$ cat config.mk
export PLATFORM = ihp-sg13g2
export DESIGN_NAME = seg7_scan_ctrl
export DESIGN_NICKNAME = d
export VERILOG_FILES = /design/src/rtl/seg7_scan_ctrl.sv
export SDC_FILE = /design/constraint.sdc
export NUM_CORES = 1
export LEC_CHECK = 0
export ABC_CLOCK_PERIOD_IN_PS = 1800
export BUFFER_PORTS_ARGS = -buffer_cell sg13g2_buf_2
export CORE_UTILIZATION = 56
export CTS_CLUSTER_DIAMETER = 150
export DETAILED_ROUTE_END_ITERATION = 10
export PLACE_DENSITY = 0.81
export SLEW_MARGIN = 20
export SYNTH_ARGS = -nofsm -noshare
export SYNTH_HDL_FRONTEND = slang
export SYNTH_SLANG_ARGS = --single-unit
$ cat constraint.sdc
create_clock -name clk -period 1.8 [get_ports clk]
set_clock_uncertainty 0.15 [all_clocks]
set_input_delay 0.36 -clock clk [delete_from_list [all_inputs] [get_ports clk]]
set_output_delay 0.36 -clock clk [all_outputs]
set_load 0.02 [all_outputs]
$ cat src/rtl/seg7_scan_ctrl.sv
// Multiplexed 7-seg scan controller sharing one BCD decoder across DIGITS.
// Define SEG7_LZB_EN to blank leading zeros (digit 0 is always shown).
`timescale 1ns/1ps
module seg7_scan_ctrl #(
  parameter int DIGITS  = 4,
  parameter int ON_CYC  = 4096,
  parameter int GAP_CYC = 256
) (
  input  logic                  clk,
  input  logic                  rst_n,
  input  logic                  en,
  input  logic                  load_req,
  input  logic [4*DIGITS-1:0]   load_data,
  output logic                  load_ack,
  output logic [3:0]            dec_in,
  input  logic [6:0]            dec_out,
  output logic [6:0]            seg,
  output logic [DIGITS-1:0]     an,
  output logic                  frame
);

  localparam int IW = (DIGITS > 1) ? $clog2(DIGITS) : 1;
  localparam int MX = (ON_CYC > GAP_CYC) ? ON_CYC : GAP_CYC;
  localparam int CW = (MX > 1) ? $clog2(MX) : 1;
  localparam int FW = 4 * DIGITS;

  typedef enum logic [1:0] {
    IDLE,
    ON,
    GAP
  } state_t;

  state_t            state, state_n;
  logic [IW-1:0]     idx, idx_n;
  logic [CW-1:0]     cnt, cnt_n;
  logic [FW-1:0]     active, pending, src;
  logic              pend_v;
  logic              bound, commit, capture;
  logic              lz, lit;
  logic [3:0]        dec_n;
  logic [DIGITS-1:0] an_n;

  always_comb begin
    state_n = state;
    idx_n   = idx;
    cnt_n   = cnt + 1'b1;
    bound   = 1'b0;
    if (!en) begin
      state_n = IDLE;
      idx_n   = '0;
      cnt_n   = '0;
    end else begin
      unique case (state)
        IDLE: begin
          state_n = ON;
          idx_n   = '0;
          cnt_n   = '0;
          bound   = 1'b1;
        end
        ON: begin
          if (cnt == CW'(ON_CYC - 1)) begin
            state_n = GAP;
            cnt_n   = '0;
          end
        end
        GAP: begin
          if (cnt == CW'(GAP_CYC - 1)) begin
            state_n = ON;
            cnt_n   = '0;
            if (idx == IW'(DIGITS - 1)) begin
              idx_n = '0;
              bound = 1'b1;
            end else begin
              idx_n = idx + 1'b1;
            end
          end
        end
        default: begin
          state_n = IDLE;
          idx_n   = '0;
          cnt_n   = '0;
        end
      endcase
    end
  end

  // A commit on the boundary feeds the new frame straight into digit 0.
  always_comb begin
    commit  = bound & pend_v;
    capture = load_req & ~pend_v;
    src     = commit ? pending : active;
    dec_n   = dec_in;
    if (state_n == ON)
      dec_n = src[{idx_n, 2'b00} +: 4];
  end

  always_comb begin
`ifdef SEG7_LZB_EN
    lz = (idx != '0);
    for (int i = 0; i < DIGITS; i++)
      if (IW'(i) >= idx && active[4*i +: 4] != 4'd0)
        lz = 1'b0;
`else
    lz = 1'b0;
`endif
    lit  = (state == ON) && !lz;
    an_n = lit ? ~(DIGITS'(1) << idx) : '1;
  end

  always_ff @(posedge clk or negedge rst_n) begin
    if (!rst_n) begin
      state    <= IDLE;
      idx      <= '0;
      cnt      <= '0;
      active   <= '0;
      pending  <= '0;
      pend_v   <= 1'b0;
      load_ack <= 1'b0;
      frame    <= 1'b0;
      dec_in   <= '0;
      seg      <= '0;
      an       <= '1;
    end else begin
      state    <= state_n;
      idx      <= idx_n;
      cnt      <= cnt_n;
      if (commit)
        active <= pending;
      if (capture)
        pending <= load_data;
      pend_v   <= capture | (pend_v & ~commit);
      load_ack <= capture;
      frame    <= bound;
      dec_in   <= dec_n;
      an       <= an_n;
      if (state == ON)
        seg <= dec_out;
    end
  end

endmodule
==> results of run 1 <==
## worst paths after layout
path	from	to	cells after the start
min in group asynchronous	rst_n	active[13]	1
max in group asynchronous	rst_n	an[0]	3
worst min-delay path	load_data[11]	pending[11]	3
worst min register to register	pending[13]	active[13]	1
worst max register to register	cnt[11]	dec_in[2]	8
worst max-delay path	cnt[11]	dec_in[2]	8
## cell usage after synthesis
cell      instances
and3_1            2
dfrbpq_1         66
o21ai_1          13
nor2b_2           1
nand2b_1          2
or2_1             4
nor2b_1           7
and2_1           14
mux2_1           35
nand3b_1          1
nor2_2            1
mux4_1            4
mux2_2            2
or3_1             1
inv_1            12
nor2_1           17
buf_2             3
nand3_1          14
xnor2_1           5
and4_1            2
xor2_1            5
nor4_2            2
or4_1             1
a21oi_1           1
nand2_1          13
buf_1             4
buf_8             2
nand4_1           3
a22oi_1           2
a21o_1            2
nor4_1            1
nor3_1            2
## repair_timing
| action | 4_1_cts | 5_1_grt |
|---|---|---|
| endpoints found under the hold margin | 0 | 0 |
| resized for setup | 0 | 2 |
| setup buffers | 0 | 1 |
| endpoints found under the setup margin | 0 | 9 |
## logic make-up (layout without fill, tap and decap cells)
| group | Yosys count | after routing | share of synthesized area, % |
|---|---|---|---|
| AO/OA/AOI/OAI | 18 | 18 | 3.247 |
| multiplexers | 41 | 41 | 15.43 |
| flip-flops | 66 | 66 | 60.31 |
| buffers and inverters | 21 | 115 | 3.147 |
| AND/OR/NAND/NOR | 88 | 88 | 15.16 |
| XOR/XNOR | 10 | 10 | 2.707 |
## worst register-to-register path, stage delays in order (launching register included)
cell and delay, ns:
dfrbpq_1 0.23, or4_1 0.28, nor4_2 0.18, o21ai_1 0.15, buf_4 0.12, and2_1 0.10, mux2_1 0.12, o21ai_1 0.13
nand3_1 0.10
## where the power goes
| group | switching (W) | internal [W] |
|---|---|---|
| combinational | 0.000197 | 0.000326 |
| sequential | 0.000133 | 0.00247 |
| clock | 0.000414 | 0.000692 |
## stage by stage
step / setup WS (ns) / utilization, % / instances / instance area [sq um] / hold WS, ns
after global routing: 0.009491 / 69.06 / 338 / 6359 / 0.03867
after global placement: 0.1400 / 63.76 / 306 / 5871 / 0.1481
final: 0.1140 / 69.06 / 338 / 6359 / 0.06122
after detailed placement: 0.05864 / 63.76 / 306 / 5871 / 0.1550
after CTS: 0.02359 / 68.85 / 337 / 6340 / 0.04766
after floorplan: 0.3400 / - / 244 / 5362 / 0.1188
## sequential cells by signal, indices dropped and copies added (netlist names)
register,flops
active,16
an,4
cnt,12
dec_in,4
frame,1
idx,2
load_ack,1
pend_v,1
pending,16
seg,7
state,2
## metal layers
| metal | vias up | share of wire, % | global-route usage, % |
|---|---|---|---|
| Metal1 | 1076 | - | - |
| Metal2 | 911 | 55 | 18.71 |
| Metal3 | 27 | 43 | 10.68 |
| Metal4 | 0 | 2.5 | 0.2403 |
| Metal5 | - | 0 | 0 |
## area by class of cell
| type | instances | area (sq um) | area share [%] |
|---|---|---|---|
| Sequential cell | 66 | 3233 | 50.84 |
| Multi-Input combinational cell | 157 | 1965 | 30.90 |
| Timing Repair Buffer | 72 | 627.8 | 9.872 |
| Clock buffer | 17 | 391.9 | 6.163 |
| Clock inverter | 14 | 76.20 | 1.198 |
| Inverter | 12 | 65.32 | 1.027 |
==> run summary, run 1 <==
routed wl Metal3 - 3.702 mm
max_cap viols - 0
Die W - 132.8 um
H-tree depth - 4
Pins Over Slew Limit - 0
CP Launch Type - flip-flop
Clock transition at path regs - 0.04 ns
WL final - 8.639 mm
Post-CTS Hold Buffers - 0
leakage power - 223.0 nW
Crit Path Class - flip-flop to flip-flop
DR pass1 iterations - 4
top post-synthesis cells by area - dfrbpq_1 60%, mux2_1 12%, mux4_1 2.8%, and2_1 2.4%, nand3_1 2.4%
status - finished with violations
Pwr per Cell Area - 665.2 nW/um^2
fmax - 0.5931 GHz
Least-Margin Pin Slew - 0.3806 ns
CP Data Required Time - 1.86 ns
Post-Syn Area - 5362 sq um
Post-Syn Nets - 271
Port Buf Inserts - 43
Synth cell types - 32
largest net degree at the start of global routing - 17
GRT overflow - 0
largest area contributor in the netlist - dfrbpq_1
Synth Area per Inst - 21.97 sq um
failing checks - max-fanout violations
vias - 2014
drt first-iter violations - 93
drt wl/cell - 25.56 um
sequential share of the synthesized area - 60.31%
crit-path max FO - 6
die height - 132.8 um
first-pass GRT wire length - 13.70 mm
initial antenna violation count - 0
Ports - 44
pins over their fanout limit - 1
Synth Register Bits - 66
worst path cell trace - or4_1, nor4_2, o21ai_1, buf_4, and2_1, mux2_1, o21ai_1, nand3_1
DRT Metal2 WL - 4.721 mm
TritonCTS buffer count - 17
Core Box Area - 9208 sq um
part of the cycle the worst path needs - 93.67%
tap cells - 0
vias per std cell - 5.959
CP max stage cell - or4_1
total power - 0.004230 W
clock sinks - 66
Worst setup EP type - flip-flop
count of final setup violators - 0
Hold Vio Cnt, Final - 0
fillers - 409
FP Rows - 25
share of cells above drive strength 1 - 21.30%
RSZ-0062 raised after global routing - no
Buf+Inv Stages, Crit Path - 1
All-Layer GR Usage - 7.152%
fin crit period - 1.686 ns
CTS tree - built
Hold Path Class - primary input to flip-flop
most common cell after layout, fill and taps aside - dfrbpq_1
maximum vdd ir drop - 5371 uV
commonest cells after routing, fill and taps aside - 66 x dfrbpq_1, 45 x buf_2, 35 x mux2_1
Max-slew headroom - 84.82%
area share of the largest cell type after synthesis - 60.31%
Critical Path AT - 1.74 ns
vias in the first global route - 2141
Initial Utilization - 58.23%
CP most frequent cell - o21ai_1
fin nets - 353
# DRC - 0
R2R Setup Slk - 0.11 ns
Warnings, synthesis - 1
CTS Buffer Depth - 2
Crit path largest cell delay - 0.27 ns
Skew-Pair Late Insertion Delay - 0.33 ns
Clk Tree Root Cell - buf_4
n_diodes - 0
die area - 17650 sq um
GP Congestion - 0.4883
Area Overhead vs Synth - 18.61%
DRT antenna net count - 0
largest delay contributor family on the critical path - simple AND/OR/NAND/NOR gates
Syn Inst Count - 244
hpwl dp - 6.486 mm
Metal4 wire len - 215 um
total negative setup slack - 0 ns
(Power assumes the default switching activity.)
==> inputs of run 2 (changes only) <==
--- a/config.mk
+++ b/config.mk
@@ -6,7 +6,7 @@
 export NUM_CORES = 1
 export LEC_CHECK = 0
 export ABC_CLOCK_PERIOD_IN_PS = 1800
-export BUFFER_PORTS_ARGS = -buffer_cell sg13g2_buf_2
+export BUFFER_PORTS_ARGS = -buffer_cell sg13g2_buf_1
 export CORE_UTILIZATION = 56
 export CTS_CLUSTER_DIAMETER = 150
 export DETAILED_ROUTE_END_ITERATION = 10
==> run 2 against run 1 <==
Compared with the run above: the run still ends with max-fanout violations unresolved; routed wire length shrank 3.3%; die area is the same; clock-buffer cell count is the same; sequential power is essentially flat; worst hold slack lost 0.028 ns; total power shrank 0.61%; global-route usage shrank 0.29 points; non-clock buffer count shrank 2; clock power is essentially flat; first-iteration DRC count grew 7.5%; final cell count shrank 0.59%; design area shrank 1.3%; critical path type unchanged; largest cell class unchanged; highest routed layer unchanged.
==> run summary, run 2 (synthesis results as in run 1) <==
Pins Over Slew Limit - 0
die height - 132.8 um
most common cell after layout, fill and taps aside - dfrbpq_1
fin crit period - 1.694 ns
count of final setup violators - 0
Area Overhead vs Synth - 17.06%
placed cells - 303
vias - 1939
Metal4 wire len - 115 um
largest net degree at the start of global routing - 17
max_cap viols - 0
biggest registers after layout - active (16), pending (16), cnt (12)
CTS tree - built
Crit Path Class - flip-flop to flip-flop
vias per std cell - 5.771
initial antenna violation count - 0
TritonCTS buffer count - 17
Hold Vio Cnt, Final - 0
fillers - 425
maximum vdd ir drop - 4140 uV
drt wl/cell - 24.86 um
fin nets - 351
hpwl dp - 6.380 mm
DRT antenna net count - 0
part of the cycle the worst path needs - 94.10%
fmax - 0.5904 GHz
Final Core Density - 68.16%
All-Layer GR Usage - 6.858%
# DRC - 0
leakage power - 224.1 nW
share of cells above drive strength 1 - 8.631%
Post-Layout Cell Count - 336
Pwr per Cell Area - 669.9 nW/um^2
GRT overflow - 0
Clk Tree Root Cell - buf_4
drt first-iter violations - 100
Port Buf Inserts - 43
Core Box Area - 9208 sq um
routed wl Metal3 - 3.762 mm
failing checks - max-fanout violations
CP Launch Type - flip-flop
Max-slew headroom - 81.35%
GP Congestion - 0.4878
clock sinks - 66
Post-CTS Hold Buffers - 0
Skew-Pair Late Insertion Delay - 0.33 ns
first-pass GRT wire length - 13.23 mm
DRT Metal2 WL - 4.477 mm
pins over their fanout limit - 1
WL final - 8.354 mm
Least-Margin Pin Slew - 0.4677 ns
Clock transition at path regs - 0.03 ns
WHS - 0.03322 ns
Die W - 132.8 um
Ports - 44
H-tree depth - 4
commonest cells after routing, fill and taps aside - 66 x dfrbpq_1, 65 x buf_1, 35 x mux2_1
vias in the first global route - 2118
n_diodes - 0
total negative setup slack - 0 ns
Critical Path AT - 1.75 ns
crit-path max FO - 8
CTS Buffer Depth - 2
Initial Utilization - 58.23%
die area - 17650 sq um
status - finished with violations
Hold Path Class - primary input to flip-flop
tap cells - 0
DR pass1 iterations - 4
Worst setup EP type - flip-flop
FP Rows - 25
CP Data Required Time - 1.86 ns
## run 2: changes by cell type in the layout (fill, tap and decap cells not counted)
cell,change
buf_4,-1
buf_1,+40
and2_2,-1
buf_8,+1
buf_2,-42
and2_1,+1
## run 2: critical path, cell delays in order (launching register included)
cell      delay, ns
dfrbpq_1       0.24
or4_1          0.17
nor4_2         0.06
o21ai_1        0.36
buf_2          0.21
buf_1          0.17
mux2_1         0.20
## run 2: per-stage QoR
stage / total power, W / setup WS [ns] / area [sq um]
after floorplan: 0.002949 / 0.3400 / 5362
after global placement: 0.003109 / 0.1241 / 5782
after detailed placement: 0.003129 / 0.07344 / 5790
after CTS: 0.004234 / 0.08509 / 6258
after global routing: 0.004369 / -0.004581 / 6276
final: 0.004204 / 0.1061 / 6276
## run 2: per-layer routing
layer   track usage (%)  share of wire, %  up-vias
Metal5                0                 0        -
Metal2            17.16                54      846
Metal3            11.00                45       20
Metal4                0               1.4        0
Metal1                -                 -     1073
## run 2: path summary, 6_finish.rpt
kind / from / endpoint / slack, ns / cells after the start
min in group asynchronous: rst_n / dec_in[2] / 0.30 / 2
hold / removal: load_data[11] / pending[11] / 0.03 / 3
setup / recovery: cnt[11] / active[7] / 0.11 / 6
max in group asynchronous: rst_n / active[15] / 0.82 / 4
hold reg to reg: pending[11] / pending[11] / 0.16 / 2
setup reg to reg: cnt[11] / active[7] / 0.11 / 6
## run 2: where the power goes
group / internal [W] / total (W) / switching (W)
combinational: 0.000313 / 0.000502 / 0.000189
clock: 0.000692 / 0.00110 / 0.000411
sequential: 0.00247 / 0.00260 / 0.000130
total: 0.00347 / 0.00420 / 0.000731
## run 2: repair_timing
item / in CTS / in global routing
setup endpoints to repair: 0 / 4
gates resized for setup: 0 / 1
setup buffers: 0 / 2
## run 2: final cells by class
cell class / count / area, sq um / share of cell area [%]
Inverter: 12 / 65.32 / 1.041
Clock inverter: 14 / 76.20 / 1.214
Timing Repair Buffer: 70 / 546.1 / 8.702
Multi-Input combinational cell: 157 / 1963 / 31.28
Clock buffer: 17 / 391.9 / 6.245
Sequential cell: 66 / 3233 / 51.52
==> inputs of run 3 (changes only) <==
--- a/config.mk
+++ b/config.mk
@@ -7,9 +7,12 @@
 export LEC_CHECK = 0
 export ABC_CLOCK_PERIOD_IN_PS = 1800
 export BUFFER_PORTS_ARGS = -buffer_cell sg13g2_buf_1
+export CAP_MARGIN = 20
+export CORE_MARGIN = 22
 export CORE_UTILIZATION = 56
 export CTS_CLUSTER_DIAMETER = 150
 export DETAILED_ROUTE_END_ITERATION = 10
+export HOLD_SLACK_MARGIN = 0.1
 export PLACE_DENSITY = 0.81
 export SLEW_MARGIN = 20
 export SYNTH_ARGS = -nofsm -noshare
==> run 3 against run 2 <==
Compared with the run above: the run still ends with max-fanout violations unresolved; critical path depth increased by 1; routed wire length rose by 6.1%; utilization increased by 4.5 points; worst hold slack gained 0.12 ns; register-to-register slack better by 0.07 ns; sequential cell count is the same; largest power group unchanged; combinational power grew 6.6%; sequential power hardly changed; setup slack gained 0.068 ns; non-clock buffer count is 24 higher; fmax up 4.2%; die area up 14%.
==> run summary, run 3 (synthesis results as in run 1) <==
status - finished with violations
failing checks - max-fanout violations
fmax - 0.6152 GHz
TritonCTS buffer count - 17
die area - 20120 sq um
WL final - 8.863 mm
Post-Layout Cell Count - 360
cell area after placement - 5812 sq um
Core Box Area - 9208 sq um
H-tree depth - 4
Worst setup EP type - flip-flop
All-Layer GR Usage - 6.385%
initial antenna violation count - 0
worst-case reg-to-reg path depth - 7
hpwl dp - 6.555 mm
stages on the worst setup path - 7
DRT antenna net count - 0
DR pass1 iterations - 4
Area Overhead vs Synth - 24.70%
vias in the first global route - 2183
# DRC - 0
CTS Buffer Depth - 2
Max-slew headroom - 90.41%
CP most frequent cell - nand3_1
Clock transition at path regs - 0.03 ns
Ports - 44
drt first-iter violations - 101
WHS - 0.1533 ns
tap cells - 0
leakage power - 211.0 nW
RSZ-0062 raised after global routing - no
first-pass GRT wire length - 13.98 mm
Critical Path Sink - dec_in[1]
Crit path largest cell delay - 0.26 ns
Port Buf Inserts - 43
drt wl/cell - 24.62 um
n_diodes - 0
largest delay contributor family on the critical path - simple AND/OR/NAND/NOR gates
clock sinks - 66
fillers - 380
Pins Over Slew Limit - 0
Initial Utilization - 58.23%
Die W - 141.8 um
total negative setup slack - 0 ns
Pwr per Cell Area - 635.4 nW/um^2
fin crit period - 1.625 ns
vias - 2082
count of final setup violators - 0
CP Data Required Time - 1.86 ns
vias per std cell - 5.783
Hold Path Class - flip-flop to flip-flop
CP max stage cell - mux4_1
CTS tree - built
GP Congestion - 0.5081
pins over their fanout limit - 1
CP Launch Type - flip-flop
Crit Path Class - flip-flop to flip-flop
reg-to-reg critical path endpoint - dec_in[1]
Clk Tree Root Cell - buf_4
most common cell after layout, fill and taps aside - dfrbpq_1
crit-path max FO - 7
worst r2r src - cnt[0]
die height - 141.8 um
FP Rows - 25
Skew-Pair Late Insertion Delay - 0.33 ns
share of cells above drive strength 1 - 8.611%
part of the cycle the worst path needs - 90.30%
largest net degree at the start of global routing - 17
max_cap viols - 0
Least-Margin Pin Slew - 0.2404 ns
placed cells - 303
R2R Setup Slk - 0.17 ns
biggest registers after layout - active (16), pending (16), cnt (12)
fin nets - 375
commonest cells after routing, fill and taps aside - 66 x dfrbpq_1, 64 x buf_1, 35 x mux2_1
design area - 6686 sq um
Buf+Inv Stages, Crit Path - 0
maximum vdd ir drop - 5165 uV
worst path cell trace - nand4_1, nor4_2, nand2b_1, and2_2, mux4_1, nand3_1, nand3_1
Critical Path AT - 1.68 ns
Hold Vio Cnt, Final - 0
GRT overflow - 0
crit path launch - cnt[0]
## run 3: worst min path at each step
stage	start	slack, ns	depth (start not counted)	endpoint
after floorplan	idx[1]	0.12	1	an[1]
after global placement	pending[11]	0.15	2	pending[11]
after detailed placement	pending[11]	0.15	2	pending[11]
after CTS	en	0.15	4	frame
after global routing	pending[11]	0.18	2	pending[11]
final	pending[11]	0.15	2	pending[11]
## run 3: power breakdown
part,internal (W),switching (W)
combinational,0.000343,0.000192
sequential,0.00247,0.000142
clock,0.000692,0.000410
## run 3: layout make-up
| cell class | instances | area [sq um] | area share (%) |
|---|---|---|---|
| Clock buffer | 17 | 391.9 | 5.862 |
| Clock inverter | 14 | 76.20 | 1.140 |
| Inverter | 12 | 65.32 | 0.9769 |
| Multi-Input combinational cell | 157 | 1961 | 29.34 |
| Sequential cell | 66 | 3233 | 48.36 |
| Timing Repair Buffer | 94 | 958.0 | 14.33 |
## run 3: per-stage QoR
step	util, %	worst slack [ns]	total power (W)
after detailed placement	63.11	0.08946	0.003138
after global routing	72.61	0.03576	0.004403
after floorplan	-	0.3400	0.002949
after global placement	63.11	0.1435	0.003114
after CTS	72.28	0.09604	0.004277
final	72.61	0.1746	0.004248
## run 3: worst reg2reg max path, stage delays in order (launching register included)
cell and delay (ns):
dfrbpq_1 0.24, nand4_1 0.22, nor4_2 0.21, nand2b_1 0.12, and2_2 0.20, mux4_1 0.26
nand3_1 0.05, nand3_1 0.06
## run 3: repair_timing
action / CTS / global route
setup endpoints to repair: 0 / 12
endpoints found under the hold margin: 23 / 0
hold buffers: 23 / 0
setup buffers: 0 / 3
resized for setup: 0 / 1
## run 3: per-layer routing
layer / global-route usage (%) / vias up / wire [um]
Metal5: 0 / - / 0
Metal2: 15.91 / 926 / 4730
Metal3: 10.31 / 28 / 3944
Metal4: 0 / 0 / 188
Metal1: - / 1128 / -
